[src/rtl/poly_stream_out.sv]
// poly_stream_out
//
// Drain stage for the polynomial-ops datapath. Once an element-wise op has
// written its result polynomial into the dual-port BRAM pair, this block reads
// it back four coefficients per read cycle and streams them out on a
// valid/ready interface. A small credit-tracked FIFO absorbs backpressure.
// A BRAM read is only issued when its returning data is guaranteed a FIFO
// slot, so reads are never stalled mid-flight.
//
// Coefficient i lives in bank i%2 at address i/2. Beat b therefore reads
// address 2b (port a) and 2b+1 (port b) of banks 0 and 1 in one cycle.
//
// Ports
//   clk, reset      clock and synchronous active-high reset
//   start           begin draining one polynomial (only looked at in IDLE)
//   bram_en/we      per-bank enable / write enable (banks 0..3)
//   bram_addr_a/b   per-bank port a / port b addresses
//   bram_di_a/b     per-bank write data (always zero, this block only reads)
//   bram_do_a/b     per-bank read data, valid the cycle after en
//   m_data          beat b: [K-1:0]=4b, [2K-1:K]=4b+1, [3K-1:2K]=4b+2, [4K-1:3K]=4b+3
//   m_valid/m_ready stream handshake
//   m_last          high on the final beat (N/4-1)
//   busy            high while reading or draining
//   done            one-cycle pulse after the last beat is accepted

module poly_stream_out #(
    parameter int N          = 16,
    parameter int K          = 16,
    parameter int FIFO_DEPTH = 4,
    localparam int NB        = N / 4,
    localparam int BW        = (NB > 1) ? $clog2(NB) : 1,
    localparam int AW        = BW + 1
) (
    input  logic                  clk,
    input  logic                  reset,
    input  logic                  start,

    output logic [3:0]            bram_en,
    output logic [3:0]            bram_we,
    output logic [3:0][AW-1:0]    bram_addr_a,
    output logic [3:0][AW-1:0]    bram_addr_b,
    output logic [3:0][K-1:0]     bram_di_a,
    output logic [3:0][K-1:0]     bram_di_b,
    input  logic [3:0][K-1:0]     bram_do_a,
    input  logic [3:0][K-1:0]     bram_do_b,

    output logic [4*K-1:0]        m_data,
    output logic                  m_valid,
    input  logic                  m_ready,
    output logic                  m_last,
    output logic                  busy,
    output logic                  done
);

    localparam int FW = $clog2(FIFO_DEPTH);
    localparam int CW = FW + 1;
    localparam logic [CW:0]   DEPTH_W  = (CW + 1)'(FIFO_DEPTH);
    localparam logic [BW-1:0] LAST_PTR = BW'(NB - 1);

    typedef enum logic [1:0] {
        IDLE,
        READING,
        DRAIN,
        DONE
    } state_t;

    state_t              state;
    logic [BW-1:0]       rd_ptr;
    logic                inflight;
    logic                inflight_last;

    logic [4*K-1:0]      fifo_data [FIFO_DEPTH];
    logic [FIFO_DEPTH-1:0] fifo_last;
    logic [FW-1:0]       wr_idx;
    logic [FW-1:0]       rd_idx;
    logic [CW-1:0]       fifo_count;

    logic [CW:0]         credit_used;
    logic                issue;
    logic                last_issue;
    logic                push;
    logic                pop;
    logic [4*K-1:0]      push_data;
    logic                unused_bank_data;

    // Banks 2 and 3 are wired up but never read.
    assign unused_bank_data = ^{bram_do_a[3], bram_do_a[2], bram_do_b[3], bram_do_b[2]};

    // Credit rule: every slot is either occupied in the FIFO or reserved by
    // the read whose data arrives next cycle. A read is issued only when a
    // slot remains unreserved, so the push never finds the FIFO full.
    // Reset gates the enable so nothing is launched in the reset cycle.
    assign credit_used = {1'b0, fifo_count} + {{CW{1'b0}}, inflight};
    assign issue       = (state == READING) && !reset && (credit_used < DEPTH_W);
    assign last_issue  = issue && (rd_ptr == LAST_PTR);

    // Read data is pushed the cycle it appears; the pop side is the stream
    // handshake itself.
    assign push      = inflight;
    assign pop       = m_valid && m_ready;
    assign push_data = {bram_do_b[1], bram_do_b[0], bram_do_a[1], bram_do_a[0]};

    assign m_valid = (fifo_count != '0);
    assign m_data  = fifo_data[rd_idx];
    assign m_last  = m_valid && fifo_last[rd_idx];

    // BRAM drive: only banks 0 and 1 carry reads; both share the same
    // address pair (even word on port a, odd word on port b).
    always_comb begin
        bram_en     = '0;
        bram_we     = '0;
        bram_addr_a = '0;
        bram_addr_b = '0;
        bram_di_a   = '0;
        bram_di_b   = '0;
        bram_en[0]     = issue;
        bram_en[1]     = issue;
        bram_addr_a[0] = {rd_ptr, 1'b0};
        bram_addr_a[1] = {rd_ptr, 1'b0};
        bram_addr_b[0] = {rd_ptr, 1'b1};
        bram_addr_b[1] = {rd_ptr, 1'b1};
    end

    // Control FSM. inflight remembers last cycle's issue so the returning
    // data is pushed exactly once; inflight_last tags that beat as final.
    // busy and done are registered alongside the state transitions.
    always_ff @(posedge clk) begin
        if (reset) begin
            state         <= IDLE;
            rd_ptr        <= '0;
            inflight      <= 1'b0;
            inflight_last <= 1'b0;
            busy          <= 1'b0;
            done          <= 1'b0;
        end else begin
            inflight      <= issue;
            inflight_last <= last_issue;
            done          <= 1'b0;
            case (state)
                IDLE: begin
                    if (start) begin
                        state  <= READING;
                        rd_ptr <= '0;
                        busy   <= 1'b1;
                    end
                end
                READING: begin
                    if (issue) begin
                        if (last_issue) begin
                            rd_ptr <= '0;
                            state  <= DRAIN;
                        end else begin
                            rd_ptr <= rd_ptr + 1'b1;
                        end
                    end
                end
                DRAIN: begin
                    if (pop && m_last) begin
                        state <= DONE;
                        busy  <= 1'b0;
                        done  <= 1'b1;
                    end
                end
                DONE: begin
                    state <= IDLE;
                end
                default: begin
                    state <= IDLE;
                end
            endcase
        end
    end

    // FIFO pointers and occupancy. Pointers are FW bits wide so they wrap
    // modulo FIFO_DEPTH on their own. Simultaneous push and pop leave the
    // count unchanged.
    always_ff @(posedge clk) begin
        if (reset) begin
            wr_idx     <= '0;
            rd_idx     <= '0;
            fifo_count <= '0;
        end else begin
            if (push) begin
                wr_idx <= wr_idx + 1'b1;
            end
            if (pop) begin
                rd_idx <= rd_idx + 1'b1;
            end
            case ({push, pop})
                2'b10:   fifo_count <= fifo_count + 1'b1;
                2'b01:   fifo_count <= fifo_count - 1'b1;
                default: fifo_count <= fifo_count;
            endcase
        end
    end

    // FIFO storage needs no reset: the pointers decide what is visible, and
    // m_last is gated by m_valid so stale sideband bits never leak out.
    always_ff @(posedge clk) begin
        if (push) begin
            fifo_data[wr_idx] <= push_data;
            fifo_last[wr_idx] <= inflight_last;
        end
    end

endmodule

[config.mk]
export PLATFORM = ihp-sg13g2
export DESIGN_NAME = poly_stream_out
export DESIGN_NICKNAME = d
export VERILOG_FILES = /design/src/rtl/poly_stream_out.sv
export SDC_FILE = /design/constraint.sdc
export NUM_CORES = 1
export LEC_CHECK = 0
export ABC_AREA = 1
export ABC_CLOCK_PERIOD_IN_PS = 900
export BUFFER_PORTS_ARGS = -buffer_cell sg13g2_buf_2
export CELL_PAD_IN_SITES_DETAIL_PLACEMENT = 0
export CELL_PAD_IN_SITES_GLOBAL_PLACEMENT = 1
export CORE_ASPECT_RATIO = 1.1
export CORE_MARGIN = 20
export CORE_UTILIZATION = 39
export CTS_BUF_LIST = sg13g2_buf_2 sg13g2_buf_4 sg13g2_buf_8
export DETAILED_ROUTE_END_ITERATION = 8
export GPL_TIMING_DRIVEN = 0
export PLACE_DENSITY = 0.85
export SLEW_MARGIN = 25
export SYNTH_ARGS = -nofsm -noshare
export SYNTH_HDL_FRONTEND = slang
export SYNTH_SLANG_ARGS = --single-unit
[constraint.sdc]
create_clock -name clk -period 0.9 [get_ports clk]
set_input_delay 0.18 -clock clk [delete_from_list [all_inputs] [get_ports clk]]
set_output_delay 0.18 -clock clk [all_outputs]
set_load 0.1 [all_outputs]
Word level (Yosys, flattened, before mapping) --
Memory sizes are Yosys's and may differ from the RTL's. A register that Yosys moved wholly into a read port is not among the register bits. Cells that the tools add are included.
Cells by class: equal/unequal tests 10, reductions and logical operators 17, order comparisons 4, add/subtract/negate cells 6, mux-type cells 23, bitwise logic cells 1
Operators by type and width (number):
- two-way mux 2 bit | 9
- equality test 2 bit (second input constant) | 4
- != test 2 bit (second input constant) | 4
- case mux 2 bit (4 select lines) | 1
- logical AND 1 bit | 7
- two-way mux 1 bit | 7
- adder 2 x 1 -> 2 bit (second input constant) | 3
- less-than comparator 2 x 3 -> 1 bit (second input constant) | 2
- case mux 3 bit (2 select lines) | 1
- AND reduction 3 bit | 2
- nonzero test 2 bit | 3
- adder 3 x 1 -> 4 bit | 1
- bitwise mux 4 bit | 1
- equality test 2 x 1 -> 1 bit (second input constant) | 2
- less-than comparator 4 x 3 -> 1 bit (second input constant) | 1
- case mux 2 bit (2 select lines) | 1
- AND reduction 4 bit | 1
- adder 3 x 1 -> 3 bit (second input constant) | 1
- nonzero test 3 bit | 1
- subtractor 3 x 1 -> 3 bit (second input constant) | 1
- binary-select mux 1 bit (select 2 bit) | 1
- demux 1 bit (select 2 bit) | 1
- >= comparator 2 x 1 -> 1 bit (second input constant) | 1
- zero test 2 bit | 1
- 4 further kinds | 4
Storage, ports and cells: word-level logic and storage cells 72, memories kept 1, output and inout port bits 228, flip-flop bits (word level) 19, RAM bits 256, bits of input ports 132
Memories:
- fifo_data | depth 4, bits a word 64, rd ports 1, clocked after Yosys merged registers in 1, wr ports 1, line 72 | logic [4*K-1:0] fifo_data [FIFO_DEPTH];

Depth between registers and ports, before layout --
Gate-level depths: netlist (run 1).
depth after elaboration 7, depth in mapped cells 9, depth with buffers taken out 9

Worst setup path before layout (run 1) --
Ideal clock, no wire load.
kind flip-flop to output port, start point register with a tool-made name, end point output port m_data[23], data required time 720 ps, stages on the path, launching flop included 6, buffers on the path 3, slack -496 ps, arrival 1216 ps, cells stage by stage dfrbpq_1 buf_1 buf_2 buf_1 a21oi_1 a22oi_1
RTL lines:
- end: declaration | line 47 | output logic [4*K-1:0] m_data,

==> run summary, run 1 <==
outcome -> complete, but fails checks
failing checks -> setup timing
global-route wire length before repair -> 94.2 mm
clk_skew -> 0.00483 ns
FF+latch count, synth -> 277
Tot GR Track Use -> 0.0991
Clk pin slew, worst setup/hold paths -> 0.03 ns
IO buf count -> 145
initial antenna violation count -> 0
Sum Neg Setup Slack -> -78.61 ns
Critical Path RT -> 0.72 ns
top cells by count, synth -> nand2_1, dfrbpq_1, a21oi_1
via count -> 12595
Filler cells -> 3030
CP max FO -> 8
vias per cell -> 5.41
clock power share -> 0.121
Synth Warn # -> 1
Metal4 Track Usage GR -> 0.00483
worst-margin pin slew -> 0.268 ns
Worst Slack Setup Final -> -0.627 ns
gr busiest metal -> Metal2
Antenna Nets Post-Route -> 0
Switch Pwr -> 22400 uW
Metal2 Use GR -> 0.255
Post-Syn Area per Cell -> 15.7 sq um
cts hold-fix bufs -> 0
register area share after synthesis -> 0.565
post-layout net count -> 2454
DRT iter0 DRCs -> 791
VDD IR max -> 22200 uV
Core ar. -> 60700 sq um
Initial Util -> 0.396
Area growth syn-to-layout -> 53.7%
unrepaired setup endpoints after global routing -> yes
max-slew violation count -> 0
leakage -> 1.85 uW
Die Area -> 83100 sq um
clk root buf -> buf_8
hold path depth -> 3
ys flop type -> dfrbpq_1
Metal3 Track Usage GR -> 0.149
drt first pass iters -> 5
Well Taps -> 0
vias in the first global route -> 12356
# IOs -> 360
Final Util -> 0.608
CP endpoint kind -> output port
# setup viols final -> 342
CP arrival -> 1.35 ns
drc violations -> 0
maximum clock rate -> 655 MHz
Slew headroom -> 0.893
Mapped Cells -> 1535
logic gate share of total power -> 0.486
DP HPWL -> 48.9 mm
cell area after synthesis -> 24000 sq um
Site Rows -> 68
most frequent cell after synthesis -> nand2_1
clock sink total -> 277
Clk Latency, worst-skew pair -> 0.29 ns
largest buffer count on any clock path -> 3
Cell variety after synth -> 25
largest net degree at the start of global routing -> 9
diode count -> 0
Final Hold Vio Count -> 0
Synth top area share -> 0.565
TritonCTS clock tree -> built
wire per inst -> 29.6 microns
chip width -> 277 microns
sequential power share -> 0.392
CP Launch Type -> flop
reg2reg path depth -> 11
CP Class -> flop to output port
PwrDens -> 1640 nW/um^2
switching part of the total -> 0.370
final wirelength -> 68.8 mm
cell taking the most area after synthesis -> dfrbpq_1
RD Place Congestion -> 0.519
Min-Delay Path Class -> input pin to flop
share of cells above drive strength 1 -> 0.253
WHS -> 0.113 ns
Area contributors post-synth -> dfrbpq_1, nand2_1, a21oi_1
grt total ovfl -> 0
cts bufs inserted -> 44
H-tree levels -> 3
DP Worst Slack -> -0.930 ns
Int Power -> 38200 uW
pins over their fanout limit -> 0
die height -> 300 microns
Final period util -> 1.70
max_cap viols -> 0
crit path time final -> 1.53 ns
## metrics by stage
step	instance area (sq um)	power, uW	instances
2_1_floorplan	27400	37100	1960
3_3_place_gp	28700	43000	2105
3_5_place_dp	29500	43900	2205
4_1_cts	34200	57900	2268
5_1_grt	36900	62700	2326
6_report	36900	60600	2326
## state kept, by name, indices dropped and copies added, names as in the netlist, named ones only
| name | flops |
|---|---|
| fifo_data | 256 |
| fifo_last | 4 |
| fifo_count | 3 |
| rd_idx | 2 |
| rd_ptr | 2 |
| state | 2 |
| wr_idx | 2 |
| busy | 1 |
| done | 1 |
| inflight | 1 |
| inflight_last | 1 |
## layer usage
metal,wire (microns),up-vias,share of wire
Metal1,-,6318,-
Metal2,38500,5861,0.56
Metal3,27300,408,0.40
Metal4,2970,8,0.043
Metal5,17,-,0.00025
## power groups by stage
stage               registers [uW]  clock network (uW)  logic, uW
finish                       23800                7340      29500
global route                 24000                7810      30800
CTS                          23500                7340      27100
detailed placement           23600                   0      20300
global placement             23400                   0      19500
floorplan                    23200                   0      13900
## logic make-up (layout without fill, tap and decap cells)
kind of cell	after synthesis	count (layout)	share of synthesized area
AOI/OAI and AO/OA	465	465	0.181
xor gates and xnor gates	1	1	0.000604
buffers and inverters	349	715	0.116
DFF	277	277	0.565
muxes	1	1	0.000755
other	2	427	0.000604
and+or+nand+nor	440	440	0.136
## timing repair
action,CTS,global route
pin swaps,51,59
setup endpoints to repair,340,348
gates resized for setup,470,277
setup buffers,14,62
## worst paths after layout
check                                      from          endpoint  slack, ns
worst max-delay path                       flop         m_data[1]      -0.63
worst min-delay path              bram_do_b[12]  fifo_data[3][44]       0.11
worst max register to register         inflight  fifo_data[3][49]      -0.26
worst min register to register  fifo_data[0][5]   fifo_data[0][5]       0.29
## cells in the final DEF (no fill, tap or decap), types with 2 or more instances in the layout
| master | instances |
|---|---|
| nor2_1 | 63 |
| buf_16 | 76 |
| buf_1 | 202 |
| inv_4 | 4 |
| o21ai_1 | 198 |
| dfrbpq_2 | 8 |
| inv_2 | 2 |
| a21oi_1 | 141 |
| nand2_2 | 67 |
| buf_4 | 24 |
| nand3_1 | 9 |
| dfrbpq_1 | 269 |
| a21oi_2 | 61 |
| buf_2 | 103 |
| tiehi | 279 |
| buf_8 | 224 |
| nor2_2 | 16 |
| tielo | 148 |
| nor3_1 | 8 |
| a22oi_1 | 65 |
| nand2_1 | 273 |
| inv_1 | 79 |
## worst max-delay path, stage by stage, from the launching register on
cell,delay [ns]
dfrbpq_2,0.24
buf_8,0.10
buf_16,0.09
buf_16,0.08
buf_16,0.07
a21oi_2,0.05
a22oi_1,0.23
buf_8,0.18
## final cells by class
cell class / instances / area [sq um] / area share
sequential: 277 / 13600 / 0.368
clock buffer: 50 / 1180 / 0.0319
multi-input combinational: 907 / 8250 / 0.223
buffer: 260 / 3670 / 0.0994
timing repair buffer: 319 / 6630 / 0.180
tie: 427 / 3100 / 0.0839
inverter: 86 / 506 / 0.0137
Note: power is estimated with default switching activity, not from simulation.
==> inputs of run 2 (changes only) <==
--- a/config.mk
+++ b/config.mk
@@ -10,7 +10,7 @@
 export BUFFER_PORTS_ARGS = -buffer_cell sg13g2_buf_2
 export CELL_PAD_IN_SITES_DETAIL_PLACEMENT = 0
 export CELL_PAD_IN_SITES_GLOBAL_PLACEMENT = 1
-export CORE_ASPECT_RATIO = 1.1
+export CORE_ASPECT_RATIO = 1.25
 export CORE_MARGIN = 20
 export CORE_UTILIZATION = 39
 export CTS_BUF_LIST = sg13g2_buf_2 sg13g2_buf_4 sg13g2_buf_8
==> run 2 against run 1 <==
The flow still finishes with violations (setup timing); highest routed layer unchanged; maximum frequency decreased by 1.6%; utilization increased by 6.7 points; wire length increased by 7.7%.
==> run summary, run 2 (synthesis results as in run 1) <==
outcome -> complete, but fails checks (unchanged)
failing checks -> setup timing (unchanged)
maximum clock rate -> 644 MHz (was 655 MHz)
initial antenna violation count -> 0 (unchanged)
Well Taps -> 0 (unchanged)
Final Hold Vio Count -> 0 (unchanged)
Metal2 WL -> 40.1 mm (was 38.5 mm)
CP endpoint kind -> output port (unchanged)
switching part of the total -> 0.371 (was 0.370)
max_cap viols -> 0 (unchanged)
sequential power share -> 0.390 (was 0.392)
leading cell type in the layout, fill and taps excluded -> tiehi (unchanged)
Metal4 wire len -> 4.62 mm (was 2.97 mm)
wire per inst -> 31.5 microns (was 29.6 microns)
PwrDens -> 1500 nW/um^2 (was 1640 nW/um^2)
diode count -> 0 (unchanged)
Core ar. -> 60400 sq um (was 60700 sq um)
vias in the first global route -> 12868 (was 12356)
CP Class -> flop to output port (unchanged)
cts bufs inserted -> 44 (unchanged)
final wirelength -> 74.0 mm (was 68.8 mm)
Final period util -> 1.72 (was 1.70)
crit-path max cell delay -> 0.23 ns (was 0.24 ns)
logic gate share of total power -> 0.489 (was 0.486)
clock power share -> 0.121 (about the same)
leakage -> 1.72 uW (was 1.85 uW)
Die Area -> 83200 sq um (was 83100 sq um)
Initial Util -> 0.398 (was 0.396)
max reg flops -> 256 (unchanged)
drt first pass iters -> 5 (unchanged)
DP Worst Slack -> -0.964 ns (was -0.930 ns)
Final Util -> 0.676 (was 0.608)
share of cells above drive strength 1 -> 0.316 (was 0.253)
worst-margin pin slew -> 0.270 ns (was 0.268 ns)
clock sink total -> 277 (unchanged)
CP arrival -> 1.37 ns (was 1.35 ns)
largest buffer count on any clock path -> 3 (unchanged)
DP HPWL -> 48.6 mm (was 48.9 mm)
max-slew violation count -> 0 (unchanged)
cts hold-fix bufs -> 0 (unchanged)
Worst Slack Setup Final -> -0.652 ns (was -0.627 ns)
grt total ovfl -> 0 (unchanged)
post-layout net count -> 2481 (was 2454)
Site Rows -> 72 (was 68)
Area growth syn-to-layout -> 69.7% (was 53.7%)
RD Place Congestion -> 0.554 (was 0.519)
slowest stage cell, crit path -> a22oi_1 (was dfrbpq_2)
clk_skew -> 0.0136 ns (was 0.00483 ns)
IO buf count -> 145 (unchanged)
crit path cell chain -> buf_8 > buf_16 > buf_16 > buf_16 > buf_16 > a21oi_2 > a22oi_1 > buf_8 (was buf_8 > buf_16 > buf_16 > buf_16 > a21oi_2 > a22oi_1 > buf_8)
Slew headroom -> 0.892 (was 0.893)
largest net degree at the start of global routing -> 9 (unchanged)
via count -> 12995 (was 12595)
Tot GR Track Use -> 0.102 (was 0.0991)
reg2reg path depth -> 12 (was 11)
DRT iter0 DRCs -> 852 (was 791)
pins over their fanout limit -> 0 (unchanged)
commonest non-fill, non-tap cells in the layout -> tiehi, dfrbpq_1, nand2_1 (was tiehi, nand2_1, dfrbpq_1)
drc violations -> 0 (unchanged)
# setup viols final -> 339 (was 342)
die height -> 317 microns (was 300 microns)
Regs by FF count -> fifo_data x256, fifo_last x4, fifo_count x3 (unchanged)
Clk Latency, worst-skew pair -> 0.30 ns (was 0.29 ns)
Min-Delay Path Class -> input pin to flop (unchanged)
Int Power -> 38500 uW (was 38200 uW)
Critical Path RT -> 0.72 ns (about the same)
Antenna Nets Post-Route -> 0 (unchanged)
Clk pin slew, worst setup/hold paths -> 0.04 ns (was 0.03 ns)
global-route wire length before repair -> 97.5 mm (was 94.2 mm)
CP max FO -> 8 (unchanged)
Switch Pwr -> 22800 uW (was 22400 uW)
TritonCTS clock tree -> built (unchanged)
# IOs -> 360 (unchanged)
clk root buf -> buf_8 (unchanged)
vias per cell -> 5.52 (was 5.41)
Inst Count DP -> 2205 (unchanged)
unrepaired setup endpoints after global routing -> yes (unchanged)
chip width -> 262 microns (was 277 microns)
Metal3 wire length -> 29.3 mm (was 27.3 mm)
CP Launch Type -> flop (unchanged)
Final Instance Count excl. Fillers -> 2353 (was 2326)
Biggest register -> fifo_data (unchanged)
H-tree levels -> 3 (unchanged)
CP most frequent cell -> buf_16 (unchanged)
hold path depth -> 3 (unchanged)
VDD IR max -> 29300 uV (was 22200 uV)
crit path time final -> 1.55 ns (was 1.53 ns)
total power -> 61300 uW (was 60600 uW)
WHS -> 0.124 ns (was 0.113 ns)
## run 2: power by group through the flow
stage,clock [uW],combinational (uW),sequential [uW]
final,7390,30000,23900
after CTS,7290,27000,23500
after global placement,0,19600,23500
after global routing,7800,31400,24200
after floorplan,0,13900,23200
after detailed placement,0,20300,23600
## run 2: through the flow
step,area (sq um),setup TNS [ns]
2_1_floorplan,27400,-27.87
3_3_place_gp,28700,-49.81
3_5_place_dp,29500,-185.63
4_1_cts,36300,-83.76
5_1_grt,40800,-112.72
6_report,40800,-85.20
## run 2: critical path, delay by kind of cell (launching register included)
family,cells,cell delay (ns)
flops,1,0.20
compound gates,2,0.28
buf+inv,6,0.59
## run 2: area by class of cell
type	count	area (sq um)
clock buffer	50	1180
timing repair buffer	355	9060
inverter	86	513
tie	427	3100
buffer	251	4570
sequential	277	13600
multi-input combinational	907	8770
fill	2632	19600
## run 2: metal layers
layer	global-route usage	part of all wire
Metal3	0.151	0.40
Metal2	0.259	0.54
Metal4	0.0104	0.062
Metal5	0	0.00019
## run 2: path summary, 6_finish.rpt
kind                            slack [ns]              from          endpoint
worst max-delay path                 -0.65              flop         m_data[2]
worst min register to register        0.29  fifo_data[2][22]  fifo_data[2][22]
worst max register to register       -0.29          inflight  fifo_data[3][39]
worst min-delay path                  0.12     bram_do_b[27]  fifo_data[3][59]
## run 2: repair_timing
item | 4_1_cts | 5_1_grt
hold endpoints to repair | 0 | 0
gates resized for setup | 637 | 467
setup endpoints to repair | 342 | 348
setup buffers | 47 | 81
pin swaps | 60 | 68
==> inputs of run 3 (changes only) <==
--- a/config.mk
+++ b/config.mk
@@ -5,18 +5,18 @@
 export SDC_FILE = /design/constraint.sdc
 export NUM_CORES = 1
 export LEC_CHECK = 0
-export ABC_AREA = 1
 export ABC_CLOCK_PERIOD_IN_PS = 900
 export BUFFER_PORTS_ARGS = -buffer_cell sg13g2_buf_2
 export CELL_PAD_IN_SITES_DETAIL_PLACEMENT = 0
 export CELL_PAD_IN_SITES_GLOBAL_PLACEMENT = 1
 export CORE_ASPECT_RATIO = 1.25
 export CORE_MARGIN = 20
-export CORE_UTILIZATION = 39
+export CORE_UTILIZATION = 41
 export CTS_BUF_LIST = sg13g2_buf_2 sg13g2_buf_4 sg13g2_buf_8
 export DETAILED_ROUTE_END_ITERATION = 8
 export GPL_TIMING_DRIVEN = 0
-export PLACE_DENSITY = 0.85
+export PLACE_DENSITY = 0.84
+export SETUP_SLACK_MARGIN = 0.4
 export SLEW_MARGIN = 25
 export SYNTH_ARGS = -nofsm -noshare
 export SYNTH_HDL_FRONTEND = slang
==> run 3 against run 2 <==
The flow still finishes with violations (setup timing); worst setup slack better by 0.15 ns; final area is 15% lower; combinational power down 65%; utilization is 6.5 points lower; clock power down 3.1%; total power decreased by 38%; largest power group is now registers.
==> run summary, run 3 <==
register area share after synthesis -> 0.579 (was 0.565)
Clk pin slew, worst setup/hold paths -> 0.04 ns (about the same)
CP Buf/Inv Count -> 5 (was 6)
Clk Latency, worst-skew pair -> 0.29 ns (was 0.30 ns)
Well Taps -> 0 (unchanged)
DRT iter0 DRCs -> 208 (was 852)
Area contributors post-synth -> dfrbpq_1, mux2_1, mux4_1 (was dfrbpq_1, nand2_1, a21oi_1)
max-slew violation count -> 0 (unchanged)
Post-DP Area -> 29300 sq um (was 29500 sq um)
crit-path leading delay family -> buffers and inverters (unchanged)
chip width -> 254 microns (was 262 microns)
FF+latch count, synth -> 277 (unchanged)
cell area after synthesis -> 23400 sq um (was 24000 sq um)
Tot GR Track Use -> 0.0768 (was 0.102)
CP Launch Type -> flop (unchanged)
post-layout net count -> 1735 (was 2481)
Area growth syn-to-layout -> 47.2% (was 69.7%)
H-tree levels -> 3 (unchanged)
clk root buf -> buf_8 (unchanged)
Slew headroom -> 0.912 (was 0.892)
Compound-Gate Fraction of Synth Area -> 0.00511 (was 0.181)
Post-Syn Area per Cell -> 26.5 sq um (was 15.7 sq um)
top cells by count, synth -> dfrbpq_1, mux2_1, buf_1 (was nand2_1, dfrbpq_1, a21oi_1)
ys flop type -> dfrbpq_1 (unchanged)
max reg flops -> 256 (unchanged)
crit path time final -> 1.40 ns (was 1.55 ns)
outcome -> complete, but fails checks (unchanged)
global-route wire length before repair -> 68.2 mm (was 97.5 mm)
vias per cell -> 4.85 (was 5.52)
largest net degree at the start of global routing -> 9 (unchanged)
cts bufs inserted -> 44 (unchanged)
via count -> 7792 (was 12995)
WHS -> 0.0170 ns (was 0.124 ns)
RD Place Congestion -> 0.559 (was 0.554)
CP max FO -> 8 (unchanged)
main combinational cell family by area after synthesis -> multiplexers (was compound AO/OA/AOI/OAI gates)
Final Util -> 0.610 (was 0.676)
Final Instance Count excl. Fillers -> 1608 (was 2353)
unrepaired setup endpoints after global routing -> yes (unchanged)
worst-margin pin slew -> 0.221 ns (was 0.270 ns)
Final Hold Vio Count -> 0 (unchanged)
largest buffer count on any clock path -> 3 (unchanged)
commonest non-fill, non-tap cells in the layout -> tiehi, dfrbpq_1, mux2_1 (was tiehi, dfrbpq_1, nand2_1)
Final period util -> 1.55 (was 1.72)
XOR/XNOR Fraction of Synth Area -> 0.00372 (was 0.000604)
# setup viols final -> 339 (unchanged)
initial antenna violation count -> 0 (unchanged)
Regs by FF count -> fifo_data x256, fifo_last x4, fifo_count x3 (unchanged)
pins over their fanout limit -> 0 (unchanged)
# IOs -> 360 (unchanged)
Worst Slack Setup Final -> -0.499 ns (was -0.652 ns)
max_cap viols -> 0 (unchanged)
Antenna Nets Post-Route -> 0 (unchanged)
clock sink total -> 277 (unchanged)
Initial Util -> 0.415 (was 0.398)
Synth top area share -> 0.579 (was 0.565)
Min-Delay Path Class -> input pin to flop (unchanged)
CP Class -> flop to output port (unchanged)
Inst Count DP -> 1499 (was 2205)
grt total ovfl -> 0 (unchanged)
total power -> 37700 uW (was 61300 uW)
PwrDens -> 1090 nW/um^2 (was 1500 nW/um^2)
final wirelength -> 46.9 mm (was 74.0 mm)
cell taking the most area after synthesis -> dfrbpq_1 (unchanged)
leakage -> 1.74 uW (was 1.72 uW)
Critical Path RT -> 0.72 ns (about the same)
leading cell type in the layout, fill and taps excluded -> tiehi (unchanged)
DP HPWL -> 35.9 mm (was 48.6 mm)
drc violations -> 0 (unchanged)
drt first pass iters -> 4 (was 5)
slowest stage cell, crit path -> mux4_1 (was a22oi_1)
post-synthesis simple-gate area fraction -> 0.0187 (was 0.136)
Cell variety after synth -> 33 (was 25)
vias in the first global route -> 8539 (was 12868)
most frequent cell after synthesis -> dfrbpq_1 (was nand2_1)
crit path cell chain -> buf_8 > buf_16 > buf_16 > buf_16 > mux4_1 > buf_8 (was buf_8 > buf_16 > buf_16 > buf_16 > buf_16 > a21oi_2 > a22oi_1 > buf_8)
multiplexer area fraction after synthesis -> 0.308 (was 0.000755)
CP most frequent cell -> buf_16 (unchanged)
IO buf count -> 143 (was 145)
crit-path max cell delay -> 0.29 ns (was 0.23 ns)
Core ar. -> 56500 sq um (was 60400 sq um)
CP arrival -> 1.22 ns (was 1.37 ns)
Synth Warn # -> 1 (unchanged)
VDD IR max -> 8390 uV (was 29300 uV)
share of cells above drive strength 1 -> 0.221 (was 0.316)
Biggest register -> fifo_data (unchanged)
Die Area -> 78000 sq um (was 83200 sq um)
maximum clock rate -> 715 MHz (was 644 MHz)
diode count -> 0 (unchanged)
Site Rows -> 70 (was 72)
Mapped Cells -> 886 (was 1535)
TritonCTS clock tree -> built (unchanged)
die height -> 307 microns (was 317 microns)
CP endpoint kind -> output port (unchanged)
failing checks -> setup timing (unchanged)
post-route cell area -> 34500 sq um (was 40800 sq um)
clk_skew -> 0.0145 ns (was 0.0136 ns)
wire per inst -> 29.2 microns (was 31.5 microns)
## run 3: cell count changes after synthesis, sizes merged, moves of 5 or more
| cell | change |
|---|---|
| nor2b | +5 |
| mux4 | +65 |
| nor3 | -6 |
| nand2 | -333 |
| nand3 | -5 |
| nor2 | -67 |
| and4 | +5 |
| mux2 | +261 |
| inv | -82 |
| a22oi | -64 |
| buf | -51 |
| o21ai | -196 |
| and2 | +5 |
| a21oi | -194 |
## run 3: stage by stage
| step | TNS [ns] | setup slack (ns) |
|---|---|---|
| final | -87.58 | -0.499 |
| after global routing | -114.72 | -0.585 |
| after CTS | -78.75 | -0.547 |
| after detailed placement | -286.48 | -1.24 |
| after global placement | -40.54 | -0.366 |
| after floorplan | -9.74 | -0.147 |
## run 3: kinds of logic (layout without fill, tap and decap cells)
logic type | after synthesis | in the layout
mux | 327 | 327
compound gates | 12 | 12
simple gates | 46 | 46
other cells | 2 | 427
buf+inv | 216 | 513
xor+xnor | 6 | 6
flops | 277 | 277
## run 3: per-layer routing
layer / track usage / up-vias / routed length [microns]
Metal1: - / 4334 / -
Metal2: 0.195 / 3420 / 26500
Metal3: 0.120 / 36 / 20000
Metal4: 0.000280 / 2 / 351
Metal5: 0 / - / 41
## run 3: layout make-up
class                   count  area, sq um
fillers                  2618        22000
flip-flops and latches    277        13600
multi-input cells         391         7900
repair buffers            246         5480
plain buffers             212         3230
tie cells                 427         3100
clock buffers              49         1160
inverters                   4         34.5
clock inverters             2         12.7
## run 3: repair_timing
action / CTS / global route
pin swaps: 2 / 2
resized for setup: 321 / 58
hold endpoints to repair: 2 / 2
endpoints found under the setup margin: 355 / 355
setup buffers: 20 / 38
## run 3: final timing paths
kind / from / endpoint / slack (ns) / cells past startpoint
setup reg to reg: inflight / fifo_data[2][36] / -0.31 / 10
setup / recovery: flop / m_data[50] / -0.50 / 6
hold / removal: reset / busy / 0.02 / 2
hold reg to reg: busy / busy / 0.30 / 2
## run 3: worst register-to-register path, delay by kind of cell (launching register included)
| kind | cells | stage delay, ns |
|---|---|---|
| buf+inv | 8 | 0.67 |
| simple gates | 1 | 0.09 |
| flops | 1 | 0.19 |
| mux | 1 | 0.13 |
## run 3: report_power, final
part / switching (uW) / internal [uW] / total (uW)
Sequential: 723 / 19300 / 20000
Clock: 3140 / 4020 / 7160
Combinational: 6020 / 4560 / 10600
Total: 9880 / 27900 / 37700
